$ cat src/rtl/sll_shift_unit.sv
// ---------------------------------------------------------------------------
// sll_shift_unit
//   Registered logical-left-shift unit for the 16-bit ALU datapath.
//   A is shifted left by shamt and the low bits are filled with zeros. A
//   log2 barrel shifter does the shift: stages of 1, 2, 4 and 8 bits, applied
//   in that order. One output register stage follows the shifter, so results
//   appear one clock after the inputs are sampled.
//
//   Optional feature macro: SLL_CARRY_OUT_EN
//     When it is defined, a carry output is added. It holds the last bit
//     shifted out past the MSB (A[WIDTH-shamt]), or 0 when shamt == 0.
//
//   Parameters
//     WIDTH    operand/result width (default 16)
//     SHAMT_W  shift-amount width, must equal log2(WIDTH) (default 4)
//
//   Ports
//     clk        rising-edge clock
//     rst_n      asynchronous active-low reset
//     in_valid   A/shamt are sampled at this edge
//     A          operand to shift
//     shamt      unsigned shift amount, 0..WIDTH-1
//     SLLResult  registered A << shamt
//     out_valid  SLLResult and flags are valid
//     zero       registered; 1 when SLLResult is all zeros
//     carry      registered last bit shifted out (SLL_CARRY_OUT_EN only)
// ---------------------------------------------------------------------------
module sll_shift_unit #(
  parameter int WIDTH   = 16,
  parameter int SHAMT_W = 4
) (
  input  logic               clk,
  input  logic               rst_n,
  input  logic               in_valid,
  input  logic [WIDTH-1:0]   A,
  input  logic [SHAMT_W-1:0] shamt,
  output logic [WIDTH-1:0]   SLLResult,
  output logic               out_valid,
`ifdef SLL_CARRY_OUT_EN
  output logic               zero,
  output logic               carry
`else
  output logic               zero
`endif
);

  // One barrel stage: shift left by 2^k when en is set, otherwise pass through.
  function automatic logic [WIDTH-1:0] sll_stage(input logic [WIDTH-1:0] v,
                                                 input int               k,
                                                 input logic             en);
    logic [WIDTH-1:0] r;
    r = en ? (v << (1 << k)) : v;
    return r;
  endfunction

  logic [WIDTH-1:0] stg_p0 [SHAMT_W+1];
  logic [WIDTH-1:0] shifted_p0;
  logic             zero_p0;

  always_comb begin
    stg_p0[0] = A;
    for (int k = 0; k < SHAMT_W; k++) begin
      stg_p0[k+1] = sll_stage(stg_p0[k], k, shamt[k]);
    end
    shifted_p0 = stg_p0[SHAMT_W];
    zero_p0    = (shifted_p0 == '0);
  end

`ifdef SLL_CARRY_OUT_EN
  logic carry_p0;

  // The last bit to leave the MSB is A[WIDTH-shamt]. With no shift, nothing
  // leaves, so carry is 0.
  always_comb begin
    carry_p0 = 1'b0;
    if (shamt != '0) begin
      carry_p0 = A[WIDTH - int'(shamt)];
    end
  end
`endif

  // ---- p0 -> p1: output register stage --------------------------------------
  logic [WIDTH-1:0] res_p1;
  logic             zero_p1;
  logic             vld_p1;

  always_ff @(posedge clk or negedge rst_n) begin
    if (!rst_n) begin
      res_p1  <= '0;
      zero_p1 <= 1'b0;
      vld_p1  <= 1'b0;
    end else begin
      vld_p1 <= in_valid;
      if (in_valid) begin
        res_p1  <= shifted_p0;
        zero_p1 <= zero_p0;
      end
    end
  end

`ifdef SLL_CARRY_OUT_EN
  logic carry_p1;

  always_ff @(posedge clk or negedge rst_n) begin
    if (!rst_n) begin
      carry_p1 <= 1'b0;
    end else if (in_valid) begin
      carry_p1 <= carry_p0;
    end
  end

  assign carry = carry_p1;
`endif

  assign SLLResult = res_p1;
  assign zero      = zero_p1;
  assign out_valid = vld_p1;

endmodule

$ cat config.mk
export PLATFORM = asap7
export DESIGN_NAME = sll_shift_unit
export DESIGN_NICKNAME = d
export VERILOG_FILES = /design/src/rtl/sll_shift_unit.sv
export SDC_FILE = /design/constraint.sdc
export NUM_CORES = 1
export LEC_CHECK = 0
export CORE_MARGIN = 1
export CORE_UTILIZATION = 52
export CORNER = BC
export DETAILED_ROUTE_END_ITERATION = 12
export DONT_BUFFER_PORTS = 1
export PLACE_DENSITY_LB_ADDON = 0.3
export SYNTH_ARGS = -nofsm -noshare
export SYNTH_HDL_FRONTEND = slang
export SYNTH_SLANG_ARGS = --single-unit
$ cat constraint.sdc
# times in ps, capacitances in fF
create_clock -name clk -period 295 [get_ports clk]
set_input_delay 59 -clock clk [delete_from_list [all_inputs] [get_ports clk]]
set_output_delay 59 -clock clk [all_outputs]
set_load 10 [all_outputs]
# After elaboration in Yosys (flattened, before gate mapping)

Cells that the tools add are included.

Reduce and logical (&&, ||, !) cells: 1
Multiplexer cells: 4

Operators by type and width:

| operator          | number |
|---|---|
| 16-bit 2-to-1 mux | 4 |
| 16-bit zero test  | 1 |

Input port bits: 23
Flip-flop bits (word level): 18
Logic and storage cells: 8

# Longest topological paths before layout

Gate-level depths: netlist of run 1.

Word-level depth: 5
Mapped depth: 8
Depth with buffers taken out: 7

# Least setup slack after synthesis of run 1

No wires, ideal clock.

Path type: input port to flip-flop
Start point: input port shamt[1]
End point: register zero_p1, in the netlist zero
Data required time: 280.0 ps
Stages: 8
Arrival time: 208.6 ps
Slack: 71.4 ps
Setup time: 15.0 ps
Cell sequence: BUFx2 > BUFx3 > OA21x2 > AOI211x1 > AOI211x1 > OA21x2 > AND4x1 > AO32x1

Word-level cells in the longest chain between the ends: 4

Ends and longest elaborated chain:

| item                           | RTL line | RTL |
|---|---|---|
| start: declaration             | 36       | `input logic [SHAMT_W-1:0] shamt,` |
| 16-bit 2-to-1 mux (3 in a row) | 52       | `r = en ? (v << (1 << k)) : v;` |
| 16-bit zero test               | 66       | `zero_p0 = (shifted_p0 == '0);` |
| end signal: assignment         | 96       | `zero_p1 <= zero_p0;` |
| end: declaration               | 84       | `logic zero_p1;` |

No other way between the ends.
A chain may end at the register's enable or synchronous reset.

# Worst setup path after layout of run 1

Start point: input port shamt[0]
End point: register zero_p1, in the netlist zero

Word-level cells in the longest chain between the ends: 5

Ends and longest elaborated chain:

| item                           | RTL line |
|---|---|
| 16-bit 2-to-1 mux (4 in a row) | 52 |
| 16-bit zero test               | 66 |

No other way between the ends.

==> results of run 1 <==
[Yosys cell counts, drive strengths merged, types with 2 or more instances]
cell type  instances  area share [%]
AND2               6             2.3
AND3               2            0.75
AO21              15             5.7
AO22               2             1.1
AO221              3             1.9
AOI21              9             4.5
AOI211             3             2.3
BUF               13             4.6
DFFASRHQN         18              29
INV               39             7.4
NAND2             28              11
NOR2               8             3.0
OA21              20             8.8
OA211             19             9.6
OA22               2             1.3
OR2                4             1.5
OR3                5             1.9
[registers in the layout (all words and copies together), names as in the netlist]
| register | count |
|---|---|
| zero | 1 |
| SLLResult | 16 |
| out_valid | 1 |
[path summary, 6_finish.rpt]
| check | from | endpoint | slack, ps | depth (start not counted) |
|---|---|---|---|---|
| setup reg to reg | SLLResult[15] | SLLResult[15] | 181 | 2 |
| hold / removal | rst_n | SLLResult[3] | 4 | 0 |
| min in group clk | in_valid | out_valid | 13 | 0 |
| max in group asynchronous | rst_n | SLLResult[8] | 279 | 0 |
| setup / recovery | shamt[0] | zero | 91 | 7 |
| hold reg to reg | SLLResult[2] | SLLResult[2] | 38 | 1 |
[stage by stage]
stage | setup slack [ps] | instance area (um2)
after global routing | 89.8 | 24.7
final | 90.8 | 24.7
after detailed placement | 56.4 | 24.3
after global placement | 57.9 | 24.3
after floorplan | 71.4 | 23.9
after CTS | 92.9 | 24.7
[cell usage in the layout, fill, tap and decap left out, types with 2 or more instances in the layout]
| cell | Yosys | layout |
|---|---|---|
| AO21x1 | 15 | 15 |
| TIEHIx1 | 1 | 18 |
| AO221x1 | 3 | 3 |
| OA211x2 | 19 | 19 |
| DFFASRHQNx1 | 18 | 18 |
| AOI21x1 | 9 | 9 |
| INVx1 | 39 | 39 |
| NOR2x1 | 8 | 8 |
| BUFx2 | 9 | 3 |
| AND3x1 | 2 | 2 |
| AO22x1 | 2 | 2 |
| NAND2x1 | 28 | 28 |
| OR3x1 | 5 | 5 |
| AND2x2 | 6 | 6 |
| OA22x2 | 2 | 2 |
| OR2x2 | 4 | 4 |
| AOI211x1 | 3 | 3 |
| OA21x2 | 20 | 20 |
[power by group through the flow]
stage / sequential, mW / combinational (mW) / clock (mW)
global placement: 0.0862 / 0.106 / 0
finish: 0.0840 / 0.106 / 0.0582
floorplan: 0.0858 / 0.112 / 0
global route: 0.0847 / 0.110 / 0.0612
detailed placement: 0.0863 / 0.106 / 0
CTS: 0.0841 / 0.106 / 0.0589
[cell type report]
type / instances / area (um2)
Fill cell: 255 / 18.4
Sequential cell: 18 / 6.82
Tie cell: 18 / 0.787
Inverter: 39 / 1.71
Multi-Input combinational cell: 132 / 13.6
Tap cell: 48 / 1.40
Clock buffer: 4 / 0.394
[per-layer routing]
metal	up-vias	global-route usage, %	share of wire, %
M3	89	14.1	46
M1	676	-	-
M5	0	3.28	5.0
M7	-	0	0
M6	0	0	0
M2	923	15.0	36
M4	22	3.30	12
[kinds of logic (layout without fill, tap and decap cells)]
logic type / after synthesis / count (layout)
other: 1 / 18
AO/OA/AOI/OAI: 77 / 77
buffers and inverters: 52 / 43
AND/OR/NAND/NOR: 55 / 55
flip-flops: 18 / 18
==> metrics.md, run 1 <==
| Metric | Value |
|---|---|
| Psw | about 100 uW |
| Gr usage total | 7.27% |
| Worst path bufs/invs | 1 |
| Non-Filler Instances | 259 |
| M3 WL post-DR | 203 um |
| Clk pin slew, worst setup/hold paths | ~23 ps |
| Req. time, crit path | 325 ps |
| Complex-gate fraction of the synthesized area | a little under two fifths |
| Simple-gate share of the synthesized area | 21.1% |
| Worst-Margin Slew | between 70 and 80 ps |
| IO Count | between 40 and 50 |
| Slowest cell on crit path | OA211x2 |
| Slew headroom | between 70% and 80% |
| Final worst path period need | a little over 200 ps |
| Sequential-to-total area share from yosys stat | 29.4% |
| Root Buffer | BUFx2 |
| Setup TNS | 0 ps |
| Post-Syn Area per Cell | 0.114 um2 |
| Num rows | 24 |
| Starting Density | 53.9% |
| Vias in the first global route | roughly 1.6k |
| Clk pwr share | a little under a quarter |
| CTS Sinks | 18 |
| Nets | 235 |
| Iteration-0 DRC Markers | 54 |
| Share of cells above drive strength 1 | between 20% and 30% |
| Top cell by count, worst path | OA211x2 |
| Setup CP Type | input pin to flip-flop |
| Port Buffers | 0 |
| Area share of xor/xnor cells in the synthesized design | 0% |
| Synth cell types | 26 |
| Global-route wire length before repair | about 700 um |
| Crit Path Max Fanout | 20 |
| Comb power frac | 42.7% |
| F_max | slightly below 5000 MHz |
| Grt ovf | 0 |
| Num CTS Buffers | 3 |
| Data arrival time of the worst path | approximately 230 ps |
| Max Slew Vio Count | 0 |
| Max cap viols | 0 |
| Largest net degree at the start of global routing | 40 |
| Top_reg_cell synth | DFFASRHQNx1 |
| Ant. Diodes | 0 |
| Worst hold slack | ~4 ps |
| Critical Path End Type | flip-flop |
| H-tree depth | 1 |
| Post-synth ARST share | 100% |
| RSZ-0062 raised after global routing | false |
| Cell Pwr Density | just over 10000 mW/mm2 |
| Die ar. | ~75 um2 |
| Finish-stage setup viols | 0 |
| Biggest cell delay along the critical path | about 39 ps |
| Pwr Total | 248 uW |
| Area grow syn2layout | 6.35% |
| Wire per inst | about 1.7 um |
| Worst hold path class | input pin to async pin |
| GPL Wtd Cong | 0.496 |
| Sw frac | around two fifths |
| Fraction of the mapped netlist area in adder cells | 0% |
| Syn Inst Count | 203 |
| Final ANT Viol Nets | 0 |
| Dpl cells | ~260 |
| DRT M2 WL | 159 um |
| Clk_skew | 0 ps |
| Die H | approximately 8.7 um |
| Final WL | about 440 um |
| Die width | approximately 8.7 um |
| Final Util | between 50 and 60% |
| Final period util | around 70% |
| Gates resized, CTS repair | 0 |
| # hold bufs at CTS | 0 |
| Status | finished clean |
| TritonCTS clock tree | done |
| Leakage | 11.5 nW |
| Fin. Hold Viols | 0 |
| Max clock buf depth | 2 |
| Cell internal pwr | 146 uW |
| Synth warn | 1 |
| DRC errors left | 0 |
| Syn Std Cell Area | 23.2 um2 |
| Peak VDD IR | between 0.0015 and 0.002 V |
| Detailed-router iteration count before antenna repair | 3 |
| DR WL M4 | 52 um |
| Cell chain of the critical path | INVx1 -> OA211x2 -> OR3x1 -> OA211x2 -> AO21x1 -> OA211x2 -> AO32x1 |
| Hpwl dp | between 300 and 400 um |
| DR vias/cell | roughly 6.6 |
| Yosys reg bits | 18 |
| Worst setup SP type | input pin |
| Core box area | around 43 um2 |
| Sequential power share | between 30% and 40% |
| Post-CTS setup buffer count | 0 |
| Clk Latency, worst-skew pair | ~33 ps |
| Via count | 1710 |
| Crit-path leading delay family | compound AO/OA/AOI/OAI gates |
| Largest family of logic cells by synthesized area | compound AO/OA/AOI/OAI gates |
Note: power is estimated with default switching activity, not from simulation.
==> run 2: changes to the inputs <==
clock period = 190 ps   (was 295 ps; I/O delays follow)
==> run 2 against run 1 <==
Effect of this change:
- design area grew 2.5%
- via count grew 0.18%
- sequential share of layout area shrank 0.67 points
- wire length shrank 0.46%
- highest routed layer unchanged
- setup slack lost 57 ps
- largest power group unchanged
- non-clock buffer count grew 7
==> metrics.md, run 2 (synthesis results as in run 1) <==
| Metric | Value |
|---|---|
| Worst setup SP type | flip-flop |
| RSZ-0062 raised after global routing | false |
| Data arrival time of the worst path | 118 ps |
| Design area | around 25 um2 |
| Wire per inst | approximately 1.6 um |
| Slew headroom | between 70% and 80% |
| Critical Path End Type | output port |
| GRT busiest layer | M2 |
| Fin. Hold Viols | 0 |
| Via count | between 1.5k and 2k |
| CTS Sinks | 18 |
| TritonCTS clock tree | done |
| Reg2Reg Setup Slack | 75 ps |
| Gates resized, CTS repair | 0 |
| HP Start | in_valid |
| Post-CTS setup buffer count | 0 |
| Ant. Diodes | 0 |
| Die H | 8.68 um |
| Setup TNS | 0 ps |
| Die ar. | around 75 um2 |
| Status | finished clean |
| Slowest cell on crit path | DFFASRHQNx1 |
| M2 usage | between 10% and 20% |
| Global-route M3 utilization | 13.7% |
| Starting Density | a little over half |
| Gr usage total | 7.19% |
| Hpwl dp | about 350 um |
| Crit-path leading delay family | flip-flops |
| R2R depth | 2 |
| Num CTS Buffers | 3 |
| Vias in the first global route | 1513 |
| Largest net degree at the start of global routing | 40 |
| Share of cells above drive strength 1 | ~30% |
| Max cap viols | 0 |
| Final period util | ~82% |
| DRC errors left | 0 |
| Max Slew Vio Count | 0 |
| Leakage | 11.9 nW |
| Worst path bufs/invs | 1 |
| Pwr Total | between 300 and 400 uW |
| Clk Latency, worst-skew pair | 33 ps |
| Clk_skew | 0 ps |
| Max reg flops | 16 |
| Min-Delay Endpoint | SLLResult[8] |
| Req. time, crit path | about 150 ps |
| Crit Path Max Fanout | 2 |
| DR vias/cell | about 6.4 |
| Cell Pwr Density | 15500 mW/mm2 |
| Finish-stage setup viols | 0 |
| Core box area | roughly 43 um2 |
| F_max | 6400 MHz |
| Worst hold path class | input pin to flip-flop |
| GPL Wtd Cong | about 0.5 |
| Placed cell area | around 25 um2 |
| Final ANT Viol Nets | 0 |
| # hold bufs at CTS | 2 |
| IO Count | 41 |
| H-tree depth | 1 |
| Filler cells | roughly 270 |
| Nets | approximately 240 |
| Detailed-router iteration count before antenna repair | 4 |
| M4 Use GR | between 3 and 4% |
| Biggest cell delay along the critical path | 48 ps |
| Clk pin slew, worst setup/hold paths | between 20 and 25 ps |
| Num rows | 24 |
| Max clock buf depth | 2 |
| Worst Hold Path Cells | 1 |
| FF-to-FF Start | SLLResult[15] |
| Area grow syn2layout | 8.99% |
| Port Buffers | 0 |
| R2R Path End | SLLResult[15] |
| Final worst path period need | about 160 ps |
| Setup CP Type | flip-flop to output port |
| Global-route wire length before repair | roughly 700 um |
| Worst hold slack | 6.78 ps |
| Peak VDD IR | about 0.003 V |
| Grt ovf | 0 |
| Cell chain of the critical path | INVx1 |
| Commonest non-fill, non-tap cell in the layout | INVx1 |
| Final WL | roughly 440 um |
| Root Buffer | BUFx2 |
| Die width | between 8 and 9 um |
| Iteration-0 DRC Markers | 18 |
| Worst-Margin Slew | about 74 ps |
| Number of cells on the critical path | 1 |
| Commonest cells after routing, fill and taps aside | INVx1, NAND2x1, OA21x2 |
## run 2: cell count changes in the layout (fill, tap and decap cells not counted)
cell	change
INVx2	+2
INVx1	-2
BUFx3	+5
BUFx2	+2
## run 2: area by class of cell
class | count | area (um2) | share of cell area (%)
Multi-Input combinational cell | 132 | 13.6 | 53.6
Sequential cell | 18 | 6.82 | 27.0
Inverter | 39 | 1.74 | 6.86
Tap cell | 48 | 1.40 | 5.54
Tie cell | 18 | 0.787 | 3.11
Timing Repair Buffer | 7 | 0.583 | 2.31
Clock buffer | 4 | 0.394 | 1.56
## run 2: stage by stage
stage | cells | util (%) | worst slack [ps]
3_5_place_dp | 260 | 57.5 | 0.217
3_3_place_gp | 260 | 57.5 | 1.34
6_report | 266 | 58.7 | 33.7
4_1_cts | 266 | 58.7 | 32.9
5_1_grt | 266 | 58.7 | 29.6
2_1_floorplan | 220 | - | -5.49
## run 2: worst max-delay path by stage
stage | from | end
floorplan | shamt[1] | zero
global placement | shamt[0] | zero
detailed placement | shamt[0] | zero
CTS | SLLResult[0] | SLLResult[0]
global route | SLLResult[0] | SLLResult[0]
finish | SLLResult[0] | SLLResult[0]
## run 2: routing by layer
metal,share of wire [%],wire (um),up-vias
M7,0,0,-
M3,47,204,102
M4,12,54,17
M1,-,-,690
M2,37,162,904
M6,0,0,0
M5,3.4,15,0
## run 2: power breakdown
group | internal (mW) | switching (mW) | leakage, nW
Sequential | 0.123 | 0.00707 | 2.04
Combinational | 0.0638 | 0.110 | 9.59
Clock | 0.0450 | 0.0437 | 0.283
Total | 0.232 | 0.161 | 11.9
==> run 3: changes to the inputs <==
ABC_AREA = 1   (was default)
clock period = 130 ps   (was 190 ps; I/O delays follow)
==> run 3 against run 2 <==
Effect of this change:
- the flow now finishes with violations (negative setup slack)
- design area increased by 35%
- sequential share of layout area shrank 7.0 points
- clock skew unchanged
- cell count grew 28%
- core utilization increased by 9.6 points
==> metrics.md, run 3 <==
| Metric | Value |
|---|---|
| Via count | about 2k |
| Cell Pwr Density | roughly 20000 mW/mm2 |
| Gr usage total | under 10% |
| Status | finished with violations |
| Final period util | 103% |
| Post-synth ARST share | 100% |
| Crit-path leading delay family | flip-flops |
| Starting Density | 53.4% |
| M3 WL post-DR | roughly 240 um |
| Crit Path Max Fanout | 2 |
| Final worst path period need | around 130 ps |
| Num rows | 26 |
| DR vias/cell | approximately 6 |
| Setup CP Type | flip-flop to output port |
| Synth area leader | DFFASRHQNx1 |
| Syn Inst Count | 221 |
| Sequential-to-total area share from yosys stat | 25.5% |
| Area grow syn2layout | 27.9% |
| Data arrival time of the worst path | ~110 ps |
| Yosys reg bits | 18 |
| Critical Path End Type | output port |
| Commonest cells after routing, fill and taps aside | NAND2x1, BUFx3, AOI21x1 |
| Ant. Diodes | 0 |
| Share of cells above drive strength 1 | between 30% and 40% |
| Synth warn | 1 |
| Iteration-0 DRC Markers | 19 |
| IO Count | 41 |
| Clk_skew | 0 ps |
| Finish-stage setup viols | 16 |
| Worst hold path class | input pin to flip-flop |
| Vias in the first global route | 1935 |
| Worst hold slack | between 1.5 and 2 ps |
| Num CTS Buffers | 3 |
| Pre-CTS WS | -28.8 ps |
| Root Buffer | BUFx2 |
| DR WL M4 | 42 um |
| R2R Path End | SLLResult[14] |
| Slew headroom | a little over 80% |
| RSZ-0062 raised after global routing | true |
| CTS Sinks | 18 |
| Max clock buf depth | 2 |
| Top post-synthesis cells by area | DFFASRHQNx1, AOI21x1, NAND2x1 |
| Synth top cells by count | NAND2x1, AOI21x1, NOR2x1, OAI21x1 |
| Peak VDD IR | about 0.0040 V |
| Worst Hold Path Cells | 2 |
| Failing checks | negative setup slack |
| GPL Wtd Cong | slightly above 0.5 |
| Largest net degree at the start of global routing | 25 |
| Clk Latency, worst-skew pair | 33 ps |
| DRT M2 WL | between 150 and 200 um |
| Grt ovf | 0 |
| HP Start | in_valid |
| Max Slew Vio Count | 0 |
| Worst path bufs/invs | 2 |
| FF-to-FF Start | SLLResult[14] |
| Design area | approximately 34 um2 |
| Syn Std Cell Area | 26.7 um2 |
| Global-route wire length before repair | 821 um |
| Leakage | between 15 and 20 nW |
| Hpwl dp | around 400 um |
| Fin. Hold Viols | 0 |
| R2R depth | 4 |
| Die H | approximately 9.2 um |
| Commonest non-fill, non-tap cell in the layout | NAND2x1 |
| TritonCTS clock tree | done |
| Post-Syn Area per Cell | around 0.12 um2 |
| Min-Delay Endpoint | SLLResult[4] |
| Core box area | 50.0 um2 |
| Final ANT Viol Nets | 0 |
| DRC errors left | 0 |
| Reg2Reg Setup Slack | between 20 and 30 ps |
| Slowest cell on crit path | DFFASRHQNx1 |
| Top_reg_cell synth | DFFASRHQNx1 |
| Die ar. | about 84 um2 |
| Max reg flops | 16 |
| Cell chain of the critical path | INVx1 -> BUFx6f |
| Worst setup SP type | flip-flop |
| Worst-Margin Slew | between 50 and 60 ps |
| Yosys top cell area share | about a quarter |
| Req. time, crit path | roughly 100 ps |
| Detailed-router iteration count before antenna repair | 4 |
| Port Buffers | 0 |
| Synth cell types | 24 |
| Setup ws final | -3.55 ps |
| Max cap viols | 0 |
| H-tree depth | 1 |
| Most common cell in the synthesized netlist | NAND2x1 |
| Biggest cell delay along the critical path | 43 ps |
| Clk pin slew, worst setup/hold paths | 23 ps |
| Wire per inst | roughly 1.4 um |
| Final WL | 489 um |
| Placed cell area | approximately 31 um2 |
| Nets | between 300 and 400 |
| F_max | between 7000 and 8000 MHz |
| Die width | between 9 and 10 um |
-- run 3: changes by cell type after synthesis, sizes merged, moves of 6 or more --
cell   before  now
NAND2      28   47
NOR2        8   26
AOI21       9   34
OAI21       1   21
OA211      19    0
OA21       20    9
AND2        6    0
INV        39   23
-- run 3: how the worst max path moves through the flow --
stage,startpoint,end,slack [ps],cells past startpoint
2_1_floorplan,shamt[0],SLLResult[15],-35,10
3_3_place_gp,shamt[0],zero,-27,10
3_5_place_dp,shamt[0],zero,-29,10
4_1_cts,SLLResult[0],SLLResult[0],-3,1
5_1_grt,SLLResult[13],SLLResult[13],-7,2
6_report,SLLResult[13],SLLResult[13],-4,2
-- run 3: power by group --
part	internal (mW)	leakage, nW	switching [mW]
Sequential	0.168	1.95	0.00868
Clock	0.0658	0.283	0.0636
Combinational	0.159	17.3	0.215
Total	0.393	19.5	0.287
-- run 3: layer usage --
metal / part of all wire (%) / track usage (%) / vias up
M4: 8.6 / 1.68 / 19
M2: 37 / 16.0 / 1073
M5: 4.5 / 3.05 / 0
M3: 49 / 14.7 / 90
M7: 0 / 0 / -
M1: - / - / 834
M6: 0 / 0 / 0
-- run 3: what timing repair did --
| action | CTS | global route |
|---|---|---|
| gates resized for setup | 36 | 3 |
| endpoints found under the hold margin | 21 | 0 |
| endpoints found under the setup margin | 18 | 17 |
| hold buffers | 4 | 0 |
| setup buffers | 13 | 5 |
| pin swaps | 0 | 0 |
-- run 3: per-stage QoR --
stage | instances | total power, mW | setup TNS (ps) | utilization (%)
4_1_cts | 336 | 0.671 | -21.4 | 67.4
3_5_place_dp | 315 | 0.497 | -303 | 61.9
6_report | 341 | 0.680 | -23.2 | 68.3
5_1_grt | 341 | 0.701 | -86.0 | 68.3
2_1_floorplan | 238 | 0.461 | -296 | -
3_3_place_gp | 315 | 0.495 | -293 | 61.9
-- run 3: layout make-up --
| type | instances | area, um2 |
|---|---|---|
| tap | 52 | 1.52 |
| clock buffer | 4 | 0.394 |
| tie | 18 | 0.787 |
| fill | 274 | 15.8 |
| multi-input combinational | 165 | 16.9 |
| inverter | 23 | 1.43 |
| timing repair buffer | 61 | 6.33 |
| sequential | 18 | 6.82 |
-- run 3: logic make-up (layout without fill, tap and decap cells) --
family,after synthesis,count (layout),share of synthesized area [%]
DFF,18,18,25.5
AOI/OAI and AO/OA,82,82,33.5
buffers and inverters,37,88,11.5
and+or+nand+nor,83,83,29.3
other,1,18,0.164
